### config.mk
export PLATFORM = ihp-sg13g2
export DESIGN_NAME = bcd_counter_display
export DESIGN_NICKNAME = d
export VERILOG_FILES = /design/src/rtl/bcd_counter_display_pkg.sv /design/src/rtl/bcd_counter_display_seg7_decode.sv /design/src/rtl/bcd_counter_display.sv
export SDC_FILE = /design/constraint.sdc
export NUM_CORES = 1
export LEC_CHECK = 0
export BUFFER_PORTS_ARGS = -buffer_cell sg13g2_buf_4
export CORE_MARGIN = 20
export CORE_UTILIZATION = 55
export DETAILED_ROUTE_END_ITERATION = 6
export GPL_ROUTABILITY_DRIVEN = 0
export PLACE_DENSITY_LB_ADDON = 0.12
export SYNTH_ARGS = -nofsm -noshare
export SYNTH_HDL_FRONTEND = slang
export SYNTH_SLANG_ARGS = --single-unit
### constraint.sdc
create_clock -name clk -period 3.9 [get_ports clk]
set_clock_uncertainty 0.15 [all_clocks]
set_input_delay 0.195 -clock clk [delete_from_list [all_inputs] [get_ports clk]]
set_output_delay 0.195 -clock clk [all_outputs]
set_load 0.02 [all_outputs]
### src/rtl/bcd_counter_display_pkg.sv
// Shared constants for the BCD counter/display: active-low segment patterns
// (bit order gfedcba) and the BCD digit width.
package bcd_counter_display_pkg;

    localparam int BCD_W = 4;

    localparam logic [6:0] SEG_0     = 7'b1000000;
    localparam logic [6:0] SEG_1     = 7'b1111001;
    localparam logic [6:0] SEG_2     = 7'b0100100;
    localparam logic [6:0] SEG_3     = 7'b0110000;
    localparam logic [6:0] SEG_4     = 7'b0011001;
    localparam logic [6:0] SEG_5     = 7'b0010010;
    localparam logic [6:0] SEG_6     = 7'b0000010;
    localparam logic [6:0] SEG_7     = 7'b1111000;
    localparam logic [6:0] SEG_8     = 7'b0000000;
    localparam logic [6:0] SEG_9     = 7'b0010000;
    localparam logic [6:0] SEG_BLANK = 7'b1111111;

endpackage

### src/rtl/bcd_counter_display_seg7_decode.sv
// Combinational BCD to active-low 7-segment decoder; non-decimal codes show 0.
module seg7_decode
    import bcd_counter_display_pkg::*;
(
    input  logic [BCD_W-1:0] code_i,
    output logic [6:0]       segs_o
);

    always_comb begin
        case (code_i)
            4'd0:    segs_o = SEG_0;
            4'd1:    segs_o = SEG_1;
            4'd2:    segs_o = SEG_2;
            4'd3:    segs_o = SEG_3;
            4'd4:    segs_o = SEG_4;
            4'd5:    segs_o = SEG_5;
            4'd6:    segs_o = SEG_6;
            4'd7:    segs_o = SEG_7;
            4'd8:    segs_o = SEG_8;
            4'd9:    segs_o = SEG_9;
            default: segs_o = SEG_0;
        endcase
    end

endmodule

### src/rtl/bcd_counter_display.sv
// Up/down BCD counter with load, wrap pulse and registered 7-segment outputs.
// Define BCD_LEADING_ZERO_BLANK_EN to blank zero digits above the leading nonzero digit.
module bcd_counter_display
    import bcd_counter_display_pkg::*;
#(
    parameter int                      DIGITS  = 4,
    parameter logic [BCD_W*DIGITS-1:0] MAX_VAL = '0
)(
    input  logic                      clk,
    input  logic                      rst,
    input  logic                      en,
    input  logic                      up,
    input  logic                      load,
    input  logic [BCD_W*DIGITS-1:0]   load_val,
    output logic [BCD_W*DIGITS-1:0]   count,
    output logic                      carry,
    output logic [7*DIGITS-1:0]       segs
);

    localparam int W = BCD_W * DIGITS;
    localparam logic [W-1:0] TERM = (MAX_VAL != '0) ? MAX_VAL : {DIGITS{4'h9}};

    function automatic logic [7*DIGITS-1:0] reset_display();
        logic [7*DIGITS-1:0] r;
        r = '0;
        for (int k = 0; k < DIGITS; k++) begin
`ifdef BCD_LEADING_ZERO_BLANK_EN
            r[k*7 +: 7] = (k == 0) ? SEG_0 : SEG_BLANK;
`else
            r[k*7 +: 7] = SEG_0;
`endif
        end
        return r;
    endfunction

    localparam logic [7*DIGITS-1:0] SEGS_RST = reset_display();

    logic [W-1:0]        count_q, count_d;
    logic                carry_q, carry_d;
    logic [7*DIGITS-1:0] segs_q, segs_d;
    logic [W-1:0]        load_clean, inc_val, dec_val;
    logic                inc_c, dec_b;
    logic [7*DIGITS-1:0] dec_raw;

    // Invalid digits load as 0; values beyond a custom terminal count load as 0.
    always_comb begin
        load_clean = '0;
        for (int k = 0; k < DIGITS; k++) begin
            load_clean[k*BCD_W +: BCD_W] = (load_val[k*BCD_W +: BCD_W] > 4'd9)
                                         ? 4'd0 : load_val[k*BCD_W +: BCD_W];
        end
        if ((MAX_VAL != '0) && (load_clean > MAX_VAL)) begin
            load_clean = '0;
        end
    end

    always_comb begin
        inc_val = count_q;
        dec_val = count_q;
        inc_c   = 1'b1;
        dec_b   = 1'b1;
        for (int k = 0; k < DIGITS; k++) begin
            if (inc_c) begin
                if (count_q[k*BCD_W +: BCD_W] == 4'd9) begin
                    inc_val[k*BCD_W +: BCD_W] = 4'd0;
                end else begin
                    inc_val[k*BCD_W +: BCD_W] = count_q[k*BCD_W +: BCD_W] + 4'd1;
                    inc_c = 1'b0;
                end
            end
            if (dec_b) begin
                if (count_q[k*BCD_W +: BCD_W] == 4'd0) begin
                    dec_val[k*BCD_W +: BCD_W] = 4'd9;
                end else begin
                    dec_val[k*BCD_W +: BCD_W] = count_q[k*BCD_W +: BCD_W] - 4'd1;
                    dec_b = 1'b0;
                end
            end
        end
    end

    always_comb begin
        count_d = count_q;
        carry_d = 1'b0;
        if (load) begin
            count_d = load_clean;
        end else if (en) begin
            if (up) begin
                if (count_q == TERM) begin
                    count_d = '0;
                    carry_d = 1'b1;
                end else begin
                    count_d = inc_val;
                end
            end else begin
                if (count_q == '0) begin
                    count_d = TERM;
                    carry_d = 1'b1;
                end else begin
                    count_d = dec_val;
                end
            end
        end
    end

    for (genvar k = 0; k < DIGITS; k++) begin : g_dig
        seg7_decode u_dec (
            .code_i (count_q[k*BCD_W +: BCD_W]),
            .segs_o (dec_raw[k*7 +: 7])
        );
    end

`ifdef BCD_LEADING_ZERO_BLANK_EN
    logic lead_zero;
    // Walk down from the top digit; digit 0 is never blanked.
    always_comb begin
        segs_d    = dec_raw;
        lead_zero = 1'b1;
        for (int k = DIGITS - 1; k >= 1; k--) begin
            if (count_q[k*BCD_W +: BCD_W] != 4'd0) begin
                lead_zero = 1'b0;
            end
            if (lead_zero) begin
                segs_d[k*7 +: 7] = SEG_BLANK;
            end
        end
    end
`else
    assign segs_d = dec_raw;
`endif

    always_ff @(posedge clk) begin
        if (rst) begin
            count_q <= '0;
            carry_q <= 1'b0;
            segs_q  <= SEGS_RST;
        end else begin
            count_q <= count_d;
            carry_q <= carry_d;
            segs_q  <= segs_d;
        end
    end

    assign count = count_q;
    assign carry = carry_q;
    assign segs  = segs_q;

endmodule

==> results of run 1 <==
[cell families (layout without fill, tap and decap cells)]
| kind of cell | after synthesis | after routing | synth area share, % |
|---|---|---|---|
| buffers and inverters | 42 | 132 | 6.167 |
| xor gates and xnor gates | 20 | 20 | 5.737 |
| muxes | 6 | 6 | 2.187 |
| other | 1 | 45 | 0.1434 |
| and+or+nand+nor | 142 | 142 | 25.82 |
| AOI/OAI and AO/OA | 82 | 82 | 16.38 |
| DFF | 45 | 45 | 43.57 |
[layout by cell type, fill, tap and decap left out, types with 3 or more instances in the layout]
cell / count
a21oi_1: 29
tiehi: 45
a22oi_1: 9
nor4_1: 3
inv_1: 18
nor2_1: 30
a21o_1: 4
and2_1: 9
and3_1: 4
nand2b_1: 11
or4_1: 3
a221oi_1: 10
nor2_2: 3
dlygate4sd3_1: 5
mux2_1: 5
nor2b_1: 5
nand3b_1: 7
nand4_1: 5
or2_1: 10
buf_4: 74
nand2_1: 18
dfrbpq_1: 45
nand3_1: 9
xnor2_1: 18
buf_1: 35
nor3_1: 20
o21ai_1: 30
[registers in the layout, indices dropped and copies added, names as in the netlist]
| name | count |
|---|---|
| carry | 1 |
| count | 16 |
| segs | 28 |
[worst max-delay path, cell delays in order]
cell	delay, ns
dlygate4sd3_1	0.36
buf_4	0.12
buf_1	0.19
buf_1	0.22
nor2_1	0.14
a21o_1	0.14
a221oi_1	0.13
dlygate4sd3_1	0.41
[per-stage QoR]
step	setup WS, ns	instances	util (%)
after floorplan	2.598	382	-
after global placement	2.353	455	73.24
after detailed placement	2.283	455	73.24
after CTS	2.041	470	75.50
after global routing	1.907	472	75.88
final	1.984	472	75.88
[worst paths after layout]
path,start,to,slack (ns),depth (start not counted)
max,load,count[7],1.98,8
min,load_val[6],count[6],0.01,3
max reg2reg,count[4],count[7],2.19,7
min reg2reg,count[14],segs[21],0.20,2
[area by class of cell]
class                      count  area [um2]  share of cell area, %
multi-input combinational    250        2537                  38.58
sequential                    45        2205                  33.53
timing repair buffer         105        1279                  19.45
tie                           45       326.6                  4.967
clock buffer                   9       130.6                  1.987
inverter                      15       81.65                  1.242
clock inverter                 3       16.33                 0.2483
[routing by layer]
metal	share of wire (%)	GRT usage, %
Metal5	0	0
Metal4	2.4	0.1038
Metal2	54	19.78
Metal3	44	11.65
[repair_timing]
action                                 in CTS  in global routing
hold buffers                                3                  2
setup endpoints to repair                   0                  0
endpoints found under the hold margin       2                  2
[power breakdown]
| group | internal (mW) | switching, mW |
|---|---|---|
| Sequential | 0.656 | 0.0133 |
| Combinational | 0.0904 | 0.109 |
| Clock | 0.0872 | 0.102 |
| Total | 0.834 | 0.224 |
==> flow_summary.yaml, run 1 <==
setup_path:
  cp_max_fo: 8
  end_kind: "flip-flop"
  start_kind: "input port"
  cp.required_ns: 3.87
  crit_arrival_ns: 1.88
  worst-setup-path-type: "input port to flip-flop"
sta:
  fmax_ghz: 0.5220
  holdWs_ns: 0.01113
  tightest_slew_ns: 0.2799
  final_max_slew_viol_count: 0
  hold_viol: 0
  setup_tns_ns: 0
  finalSetupViolations: 0
  rsz0062_at_grt: "false"
  drv_fanout: 0
  period_share_pct: 49.12
  fin_crit_ns: 1.916
  max-slew-margin-rel_pct: 88.84
route:
  drc: 0
  via_per_inst: 5.722
  dr_wl_metal4_um: 238
  wirelength_mm: 10.10
  ant_nets: 0
  metal2_length_mm: 5.466
  wl_metal3_mm: 4.399
  first_pass_iters: 4
  vias: 2701
  wl_per_cell_um: 21.40
  drt_iter0_markers: 235
logic_synthesis:
  synth_ff_type: "dfrbpq_1"
  ys_ff_latch: 45
  synth_top_cell_area_share_pct: 43.57
  yosysUniqueCellTypes: 34
  synth.area.top_cells: "dfrbpq_1 (44%), o21ai_1 (5.4%), a21oi_1 (5.2%), xnor2_1 (5.2%), nor2_1 (4.3%)"
  ys_top_cells_by_count: "dfrbpq_1 (45), nor2_1 (30), o21ai_1 (30)"
  synthCells: 338
  synth-seq-area-share_pct: 43.57
  yosysMostFrequentCell: "dfrbpq_1"
  syn_area_um2: 5060
  synth_top_area_cell: "dfrbpq_1"
  synth-warning-count: 1
  postSynthAreaPerCell_um2: 14.97
flow_run:
  drv_cap: 0
power_and_ir_drop:
  p_per_area_nw_per_um2: 160.9
  ir_worst_vdd_uv: 1872
  total_leakage_power_nw: 171.7
  report.power.total_mw: 1.058
floorplanning:
  die_w_um: 135.9
  rows: 24
  die_area_um2: 18470
  floorplan.initialDensity_pct: 58.40
  die_h_um: 135.9
  floorplan.core_area_um2: 8666
  io_pins: 66
  nWellTaps: 0
global_routing:
  grt_max_degree: 9
  antenna_found_initial: 0
  grt.total_usage_pct: 7.630
  grt_pass1_vias: 2634
  grt_pass1_wl_mm: 15.84
  overflow: 0
clocking:
  cts_sinks: 45
  cts_tree: "done"
  h-tree-depth: 3
  cts_setup_buffers: 0
  path_clk_slew_ns: 0.05
  cts_made_buffers: 9
  clk_latency_ns: 0.23
  cts_resized: 0
  clock_path_buffers: 2
  clock_tree.root_cell: "buf_4"
finish:
  final_layout_size_suffix_gt1_share_pct: 16.95
  fillCellCount: 403
  synthToLayoutAreaGrowth_pct: 29.94
  n_antenna_cell: 0
  design_area_um2: 6575
  final_nets: 492
placed_design:
  hpwl_mm: 7.928
  postPlaceCellArea_um2: 6347
  io_buffer_count: 65
worst_hold_path:
  min_path_type: "input port to flip-flop"
run_status:
  status: "completed"
Power figures use the tool's default switching activity.
==> run 2, diff against run 1 <==
--- a/config.mk
+++ b/config.mk
@@ -5,9 +5,10 @@
 export SDC_FILE = /design/constraint.sdc
 export NUM_CORES = 1
 export LEC_CHECK = 0
+export ABC_AREA = 1
 export BUFFER_PORTS_ARGS = -buffer_cell sg13g2_buf_4
 export CORE_MARGIN = 20
-export CORE_UTILIZATION = 55
+export CORE_UTILIZATION = 49
 export DETAILED_ROUTE_END_ITERATION = 6
 export GPL_ROUTABILITY_DRIVEN = 0
 export PLACE_DENSITY_LB_ADDON = 0.12
==> constraint.sdc (replaced) <==
create_clock -name clk -period 1.6 [get_ports clk]
set_clock_uncertainty 0.15 [all_clocks]
set_input_delay 0.08 -clock clk [delete_from_list [all_inputs] [get_ports clk]]
set_output_delay 0.08 -clock clk [all_outputs]
set_load 0.02 [all_outputs]
==> run 2 against run 1 <==
  * Clock power is 140% higher
  * Hold slack better by 0.00094 ns
  * Combinational power grew to 2.9 times the previous value
  * Sequential share of layout area is 1.9 points higher
==> flow_summary.yaml, run 2 <==
placed_design:
  hpwl_mm: 7.943
  placed_cells: 455
  io_buffer_count: 65
finish:
  mostFrequentLayoutCells: "buf_4 (75), nand2_1 (61), dfrbpq_1 (45), tiehi (45), nor2_1 (41)"
  layout.cells.non_filler: 477
  final_layout_size_suffix_gt1_share_pct: 18.45
  n_antenna_cell: 0
  final_common_cell: "buf_4"
  synthToLayoutAreaGrowth_pct: 34.25
  final_nets: 497
  largest_reg_flops: 28
floorplanning:
  nWellTaps: 0
  die_h_um: 137.3
  io_pins: 66
  die_area_um2: 18860
  rows: 25
  die_w_um: 137.3
  floorplan.core_area_um2: 9163
  floorplan.initialDensity_pct: 50.65
logic_synthesis:
  yosysMostFrequentCell: "nand2_1"
  synth_top_cell_area_share_pct: 47.50
  synth.area.top_cells: "dfrbpq_1 (47%), nand2_1 (9.5%), a21oi_1 (7.0%), nor2_1 (6.4%), o21ai_1 (5.3%)"
  synth-warning-count: 1
  synth-seq-area-share_pct: 47.50
  synth_top_area_cell: "dfrbpq_1"
  synth_ff_type: "dfrbpq_1"
  synthCells: 340
  ys_top_cells_by_count: "nand2_1 (61), dfrbpq_1 (45), nor2_1 (41)"
  syn_area_um2: 4641
  postSynthAreaPerCell_um2: 13.65
  yosysUniqueCellTypes: 28
  ys_ff_latch: 45
sta:
  hold_viol: 0
  drv_fanout: 0
  fin_crit_ns: 1.415
  setup_tns_ns: 0
  max-slew-margin-rel_pct: 89.94
  rsz0062_at_grt: "false"
  tightest_slew_ns: 0.2522
  fmax_ghz: 0.7068
  finalSetupViolations: 0
  period_share_pct: 88.43
  final_max_slew_viol_count: 0
  holdWs_ns: 0.01208
route:
  wl_metal3_mm: 4.166
  vias: 2637
  ant_nets: 0
  wl_per_cell_um: 20.79
  via_per_inst: 5.528
  metal2_length_mm: 5.554
  first_pass_iters: 4
  dr_wl_metal4_um: 184
  drc: 0
  drt_iter0_markers: 158
  wirelength_mm: 9.917
clocking:
  cts_tree: "done"
  clk_latency_ns: 0.24
  clock_tree.root_cell: "buf_4"
  cts_sinks: 45
  clock_path_buffers: 2
  cts_resized: 0
  h-tree-depth: 3
  cts_made_buffers: 9
  path_clk_slew_ns: 0.05
power_and_ir_drop:
  comb_power_share_pct: 21.2
  total_leakage_power_nw: 216.1
  p_per_area_nw_per_um2: 439.6
  ir_worst_vdd_uv: 3901
  seqPwrFrac_pct: 62.1
  p_sw_mw: 0.6333
  p_int_mw: 2.106
  clock_power_share_pct: 16.7
  switching_share_pct: 23.12
global_routing:
  overflow: 0
  grt_max_degree: 9
  grt_pass1_wl_mm: 16.05
  grt.total_usage_pct: 7.388
  grt_pass1_vias: 2643
  antenna_found_initial: 0
setup_path:
  path_cells: "nor2_2, nand3_1, nor2_1, nand2_1, nand2_1, nor2b_2, nand2_1, nor2b_1"
  cpPeakStageDelay_ns: 0.26
  cp.required_ns: 1.57
  cp_max_fo: 8
  reg2reg_slack_ns: 0.19
  crit_arrival_ns: 1.38
  critPathSlowestCell: "dfrbpq_1"
  end_kind: "flip-flop"
  worst-setup-path-type: "flip-flop to flip-flop"
  critPathTopFamily: "simple AND/OR/NAND/NOR gates"
  path_buf_inv: 0
  start_kind: "flip-flop"
  crit_top_cell: "nand2_1"
run_status:
  status: "completed"
worst_hold_path:
  min_path_type: "input port to flip-flop"
flow_run:
  drv_cap: 0
==> run 2: changes by cell type after synthesis, moves of 9 or more <==
| cell | delta |
|---|---|
| buf_1 | -17 |
| inv_1 | +22 |
| nand2_1 | +43 |
| nand3_1 | +13 |
| nor2_1 | +11 |
| or2_1 | -9 |
| xnor2_1 | -15 |
==> run 2: stage by stage <==
stage | util [%] | total power, mW | setup slack (ns) | area (um2)
after floorplan | - | 2.039 | 0.3060 | 4961
after CTS | 67.76 | 2.754 | 0.1200 | 6209
final | 68.00 | 2.739 | 0.1852 | 6231
after global placement | 64.73 | 2.274 | 0.2260 | 5931
after detailed placement | 64.73 | 2.283 | 0.1352 | 5931
after global routing | 68.00 | 2.866 | 0.02325 | 6231
==> run 2: kinds of logic after synthesis <==
kind of cell	Yosys count	share of synthesized area [%]
simple gates	172	30.57
compound gates	70	14.27
buf+inv	49	6.568
flops	45	47.50
xor+xnor	3	0.9382
other cells	1	0.1564
==> run 2: final timing paths <==
kind / startpoint / end / cells after the start
worst max-delay path: count[2] / count[14] / 8
worst min-delay path: load_val[5] / count[5] / 5
worst max register to register: count[2] / count[14] / 8
worst min register to register: count[13] / segs[23] / 2
==> run 2: area by class of cell <==
type | instances | area (um2)
fill | 484 | 2932
sequential | 45 | 2205
clock buffer | 9 | 130.6
inverter | 41 | 230.4
multi-input combinational | 245 | 2125
tie | 45 | 326.6
timing repair buffer | 89 | 1198
clock inverter | 3 | 16.33
==> run 2: power groups by stage <==
stage / Clock, mW / Combinational [mW] / Sequential [mW]
2_1_floorplan: 0 / 0.271 / 1.77
3_3_place_gp: 0 / 0.556 / 1.72
3_5_place_dp: 0 / 0.564 / 1.72
4_1_cts: 0.476 / 0.578 / 1.70
5_1_grt: 0.517 / 0.642 / 1.71
6_report: 0.457 / 0.581 / 1.70
==> run 2: worst reg2reg max path: cells and delay by family (launching register included) <==
family	cells	stage delay, ns
flops	1	0.26
simple gates	8	0.89
==> run 2: per-layer routing <==
layer | GRT usage (%) | up-vias | share of wire, %
Metal1 | - | 1390 | -
Metal2 | 19.80 | 1187 | 56
Metal3 | 10.89 | 56 | 42
Metal4 | 0 | 4 | 1.9
Metal5 | 0 | - | 0.11
==> run 2: what timing repair did <==
item | 4_1_cts | 5_1_grt
endpoints found under the setup margin | 0 | 5
setup buffers | 0 | 2
hold buffers | 8 | 0
hold endpoints to repair | 6 | 0
==> run 3, diff against run 2 <==
--- a/config.mk
+++ b/config.mk
@@ -11,6 +11,7 @@
 export CORE_UTILIZATION = 49
 export DETAILED_ROUTE_END_ITERATION = 6
 export GPL_ROUTABILITY_DRIVEN = 0
+export GPL_TIMING_DRIVEN = 0
 export PLACE_DENSITY_LB_ADDON = 0.12
 export SYNTH_ARGS = -nofsm -noshare
 export SYNTH_HDL_FRONTEND = slang
==> run 3 against run 2 <==
  * Global-route usage increased by 0.053 points
  * Hold slack barely moved
  * Non-clock buffer count is 7 higher
  * Sequential power hardly changed
  * Critical path depth grew 1
  * Critical endpoint is now count[9]
  * Largest cell class unchanged
==> flow_summary.yaml, run 3 (synthesis gave the netlist of run 2 again) <==
sta:
  holdWs_ns: 0.01167
  max-slew-margin-rel_pct: 90.28
  fmax_ghz: 0.6490
  tightest_slew_ns: 0.2437
  final_max_slew_viol_count: 0
  period_share_pct: 96.30
  finalSetupViolations: 0
  hold_viol: 0
  drv_fanout: 0
  fin_crit_ns: 1.541
finish:
  fillCellCount: 475
  final_nets: 504
  n_antenna_cell: 0
  multi_input_area_um2: 2132
  mostFrequentLayoutCells: "buf_4 (76), nand2_1 (60), dfrbpq_1 (45), tiehi (45)"
  synthToLayoutAreaGrowth_pct: 35.69
  layout.area.seq_um2: 2205
  final_common_cell: "buf_4"
  layout.cells.non_filler: 484
  final_layout_size_suffix_gt1_share_pct: 19.01
  largest_reg_flops: 28
setup_path:
  start_kind: "flip-flop"
  critPathSlowestCell: "dfrbpq_1"
  cpPeakStageDelay_ns: 0.19
  path_cells: "buf_4, buf_1, nor2_2, nand2_1, o21ai_1, nand2_1, nor2_2, nand3_1, nor2b_1"
  worst-setup-path-type: "flip-flop to flip-flop"
  path_buf_inv: 2
  cp_max_fo: 8
  cp.required_ns: 1.58
  critPathTopFamily: "simple AND/OR/NAND/NOR gates"
  crit_arrival_ns: 1.52
  end_kind: "flip-flop"
power_and_ir_drop:
  switching_share_pct: 23.17
  p_int_mw: 2.114
  seqPwrFrac_pct: 61.7
  comb_power_share_pct: 21.8
  clock_power_share_pct: 16.5
  p_per_area_nw_per_um2: 437.0
  ir_worst_vdd_uv: 7356
  p_sw_mw: 0.6377
  total_leakage_power_nw: 215.9
route:
  wirelength_mm: 10.23
  metal2_length_mm: 5.737
  vias: 2668
  wl_per_cell_um: 21.14
  drt_iter0_markers: 147
  ant_nets: 0
  wl_metal3_mm: 4.221
  dr_wl_metal4_um: 274
  drc: 0
  via_per_inst: 5.512
  first_pass_iters: 4
run_status:
  status: "completed"
clocking:
  clock_path_buffers: 2
  path_clk_slew_ns: 0.05
  cts_made_buffers: 9
  clk_latency_ns: 0.23
  h-tree-depth: 3
  clock_tree.root_cell: "buf_4"
  cts_sinks: 45
  cts_tree: "done"
global_routing:
  antenna_found_initial: 0
  grt_max_degree: 9
  overflow: 0
  grt_pass1_vias: 2517
  grt_pass1_wl_mm: 15.73
  grt.total_usage_pct: 7.441
placed_design:
  hpwl_mm: 8.021
  placed_cells: 459
  io_buffer_count: 64
floorplanning:
  floorplan.initialDensity_pct: 50.65
  die_w_um: 137.3
  nWellTaps: 0
  floorplan.core_area_um2: 9163
  rows: 25
  io_pins: 66
  die_area_um2: 18860
  die_h_um: 137.3
worst_hold_path:
  min_path_type: "input port to flip-flop"
flow_run:
  drv_cap: 0
## run 3: path summary, 6_finish.rpt
| kind | from | endpoint | slack [ns] | cells past startpoint |
|---|---|---|---|---|
| max | count[6] | count[9] | 0.06 | 9 |
| min | load_val[8] | count[8] | 0.01 | 7 |
| max reg2reg | count[6] | count[9] | 0.06 | 9 |
| min reg2reg | count[6] | segs[9] | 0.21 | 2 |
## run 3: timing repair
item                                    CTS  global route
hold endpoints to repair                  6             0
hold buffers                              8             0
endpoints found under the setup margin    0             8
setup buffers                             0             5
gates resized for setup                   0             2
## run 3: tightest hold or removal path, delay by kind of cell
| family | cells | cell delay (ns) |
|---|---|---|
| AND/OR/NAND/NOR | 3 | 0.12 |
| buffers and inverters | 1 | 0.06 |
| AO/OA/AOI/OAI | 3 | 0.11 |
## run 3: power groups by stage
| stage | Combinational (mW) | Sequential (mW) | Clock, mW |
|---|---|---|---|
| detailed placement | 0.575 | 1.72 | 0 |
| CTS | 0.588 | 1.70 | 0.472 |
| finish | 0.600 | 1.70 | 0.454 |
| floorplan | 0.271 | 1.77 | 0 |
| global route | 0.658 | 1.70 | 0.517 |
| global placement | 0.547 | 1.72 | 0 |
## run 3: per-stage QoR
| stage | worst slack (ns) | cell area, um2 | total power, mW | setup TNS (ns) | utilization (%) |
|---|---|---|---|---|---|
| after floorplan | 0.3060 | 4961 | 2.039 | 0 | - |
| after global placement | 0.09274 | 5890 | 2.267 | 0 | 64.28 |
| after detailed placement | -0.04768 | 5969 | 2.291 | -0.1053 | 65.15 |
| after CTS | 0.03571 | 6247 | 2.757 | 0 | 68.18 |
| after global routing | -0.02743 | 6298 | 2.879 | -0.04687 | 68.73 |
| final | 0.05917 | 6298 | 2.752 | 0 | 68.73 |
## run 3: layout make-up
class	instances	share of cell area (%)
plain buffers	8	1.181
multi-input cells	245	33.85
clock inverters	3	0.2593
repair buffers	88	18.78
inverters	41	3.659
tie cells	45	5.186
clock buffers	9	2.074
flip-flops and latches	45	35.00
## run 3: metal layers
metal | up-vias | share of wire, % | GRT usage [%]
Metal3 | 52 | 41 | 10.49
Metal5 | - | 0 | 0
Metal2 | 1207 | 56 | 20.39
Metal1 | 1409 | - | -
Metal4 | 0 | 2.7 | 0.1970
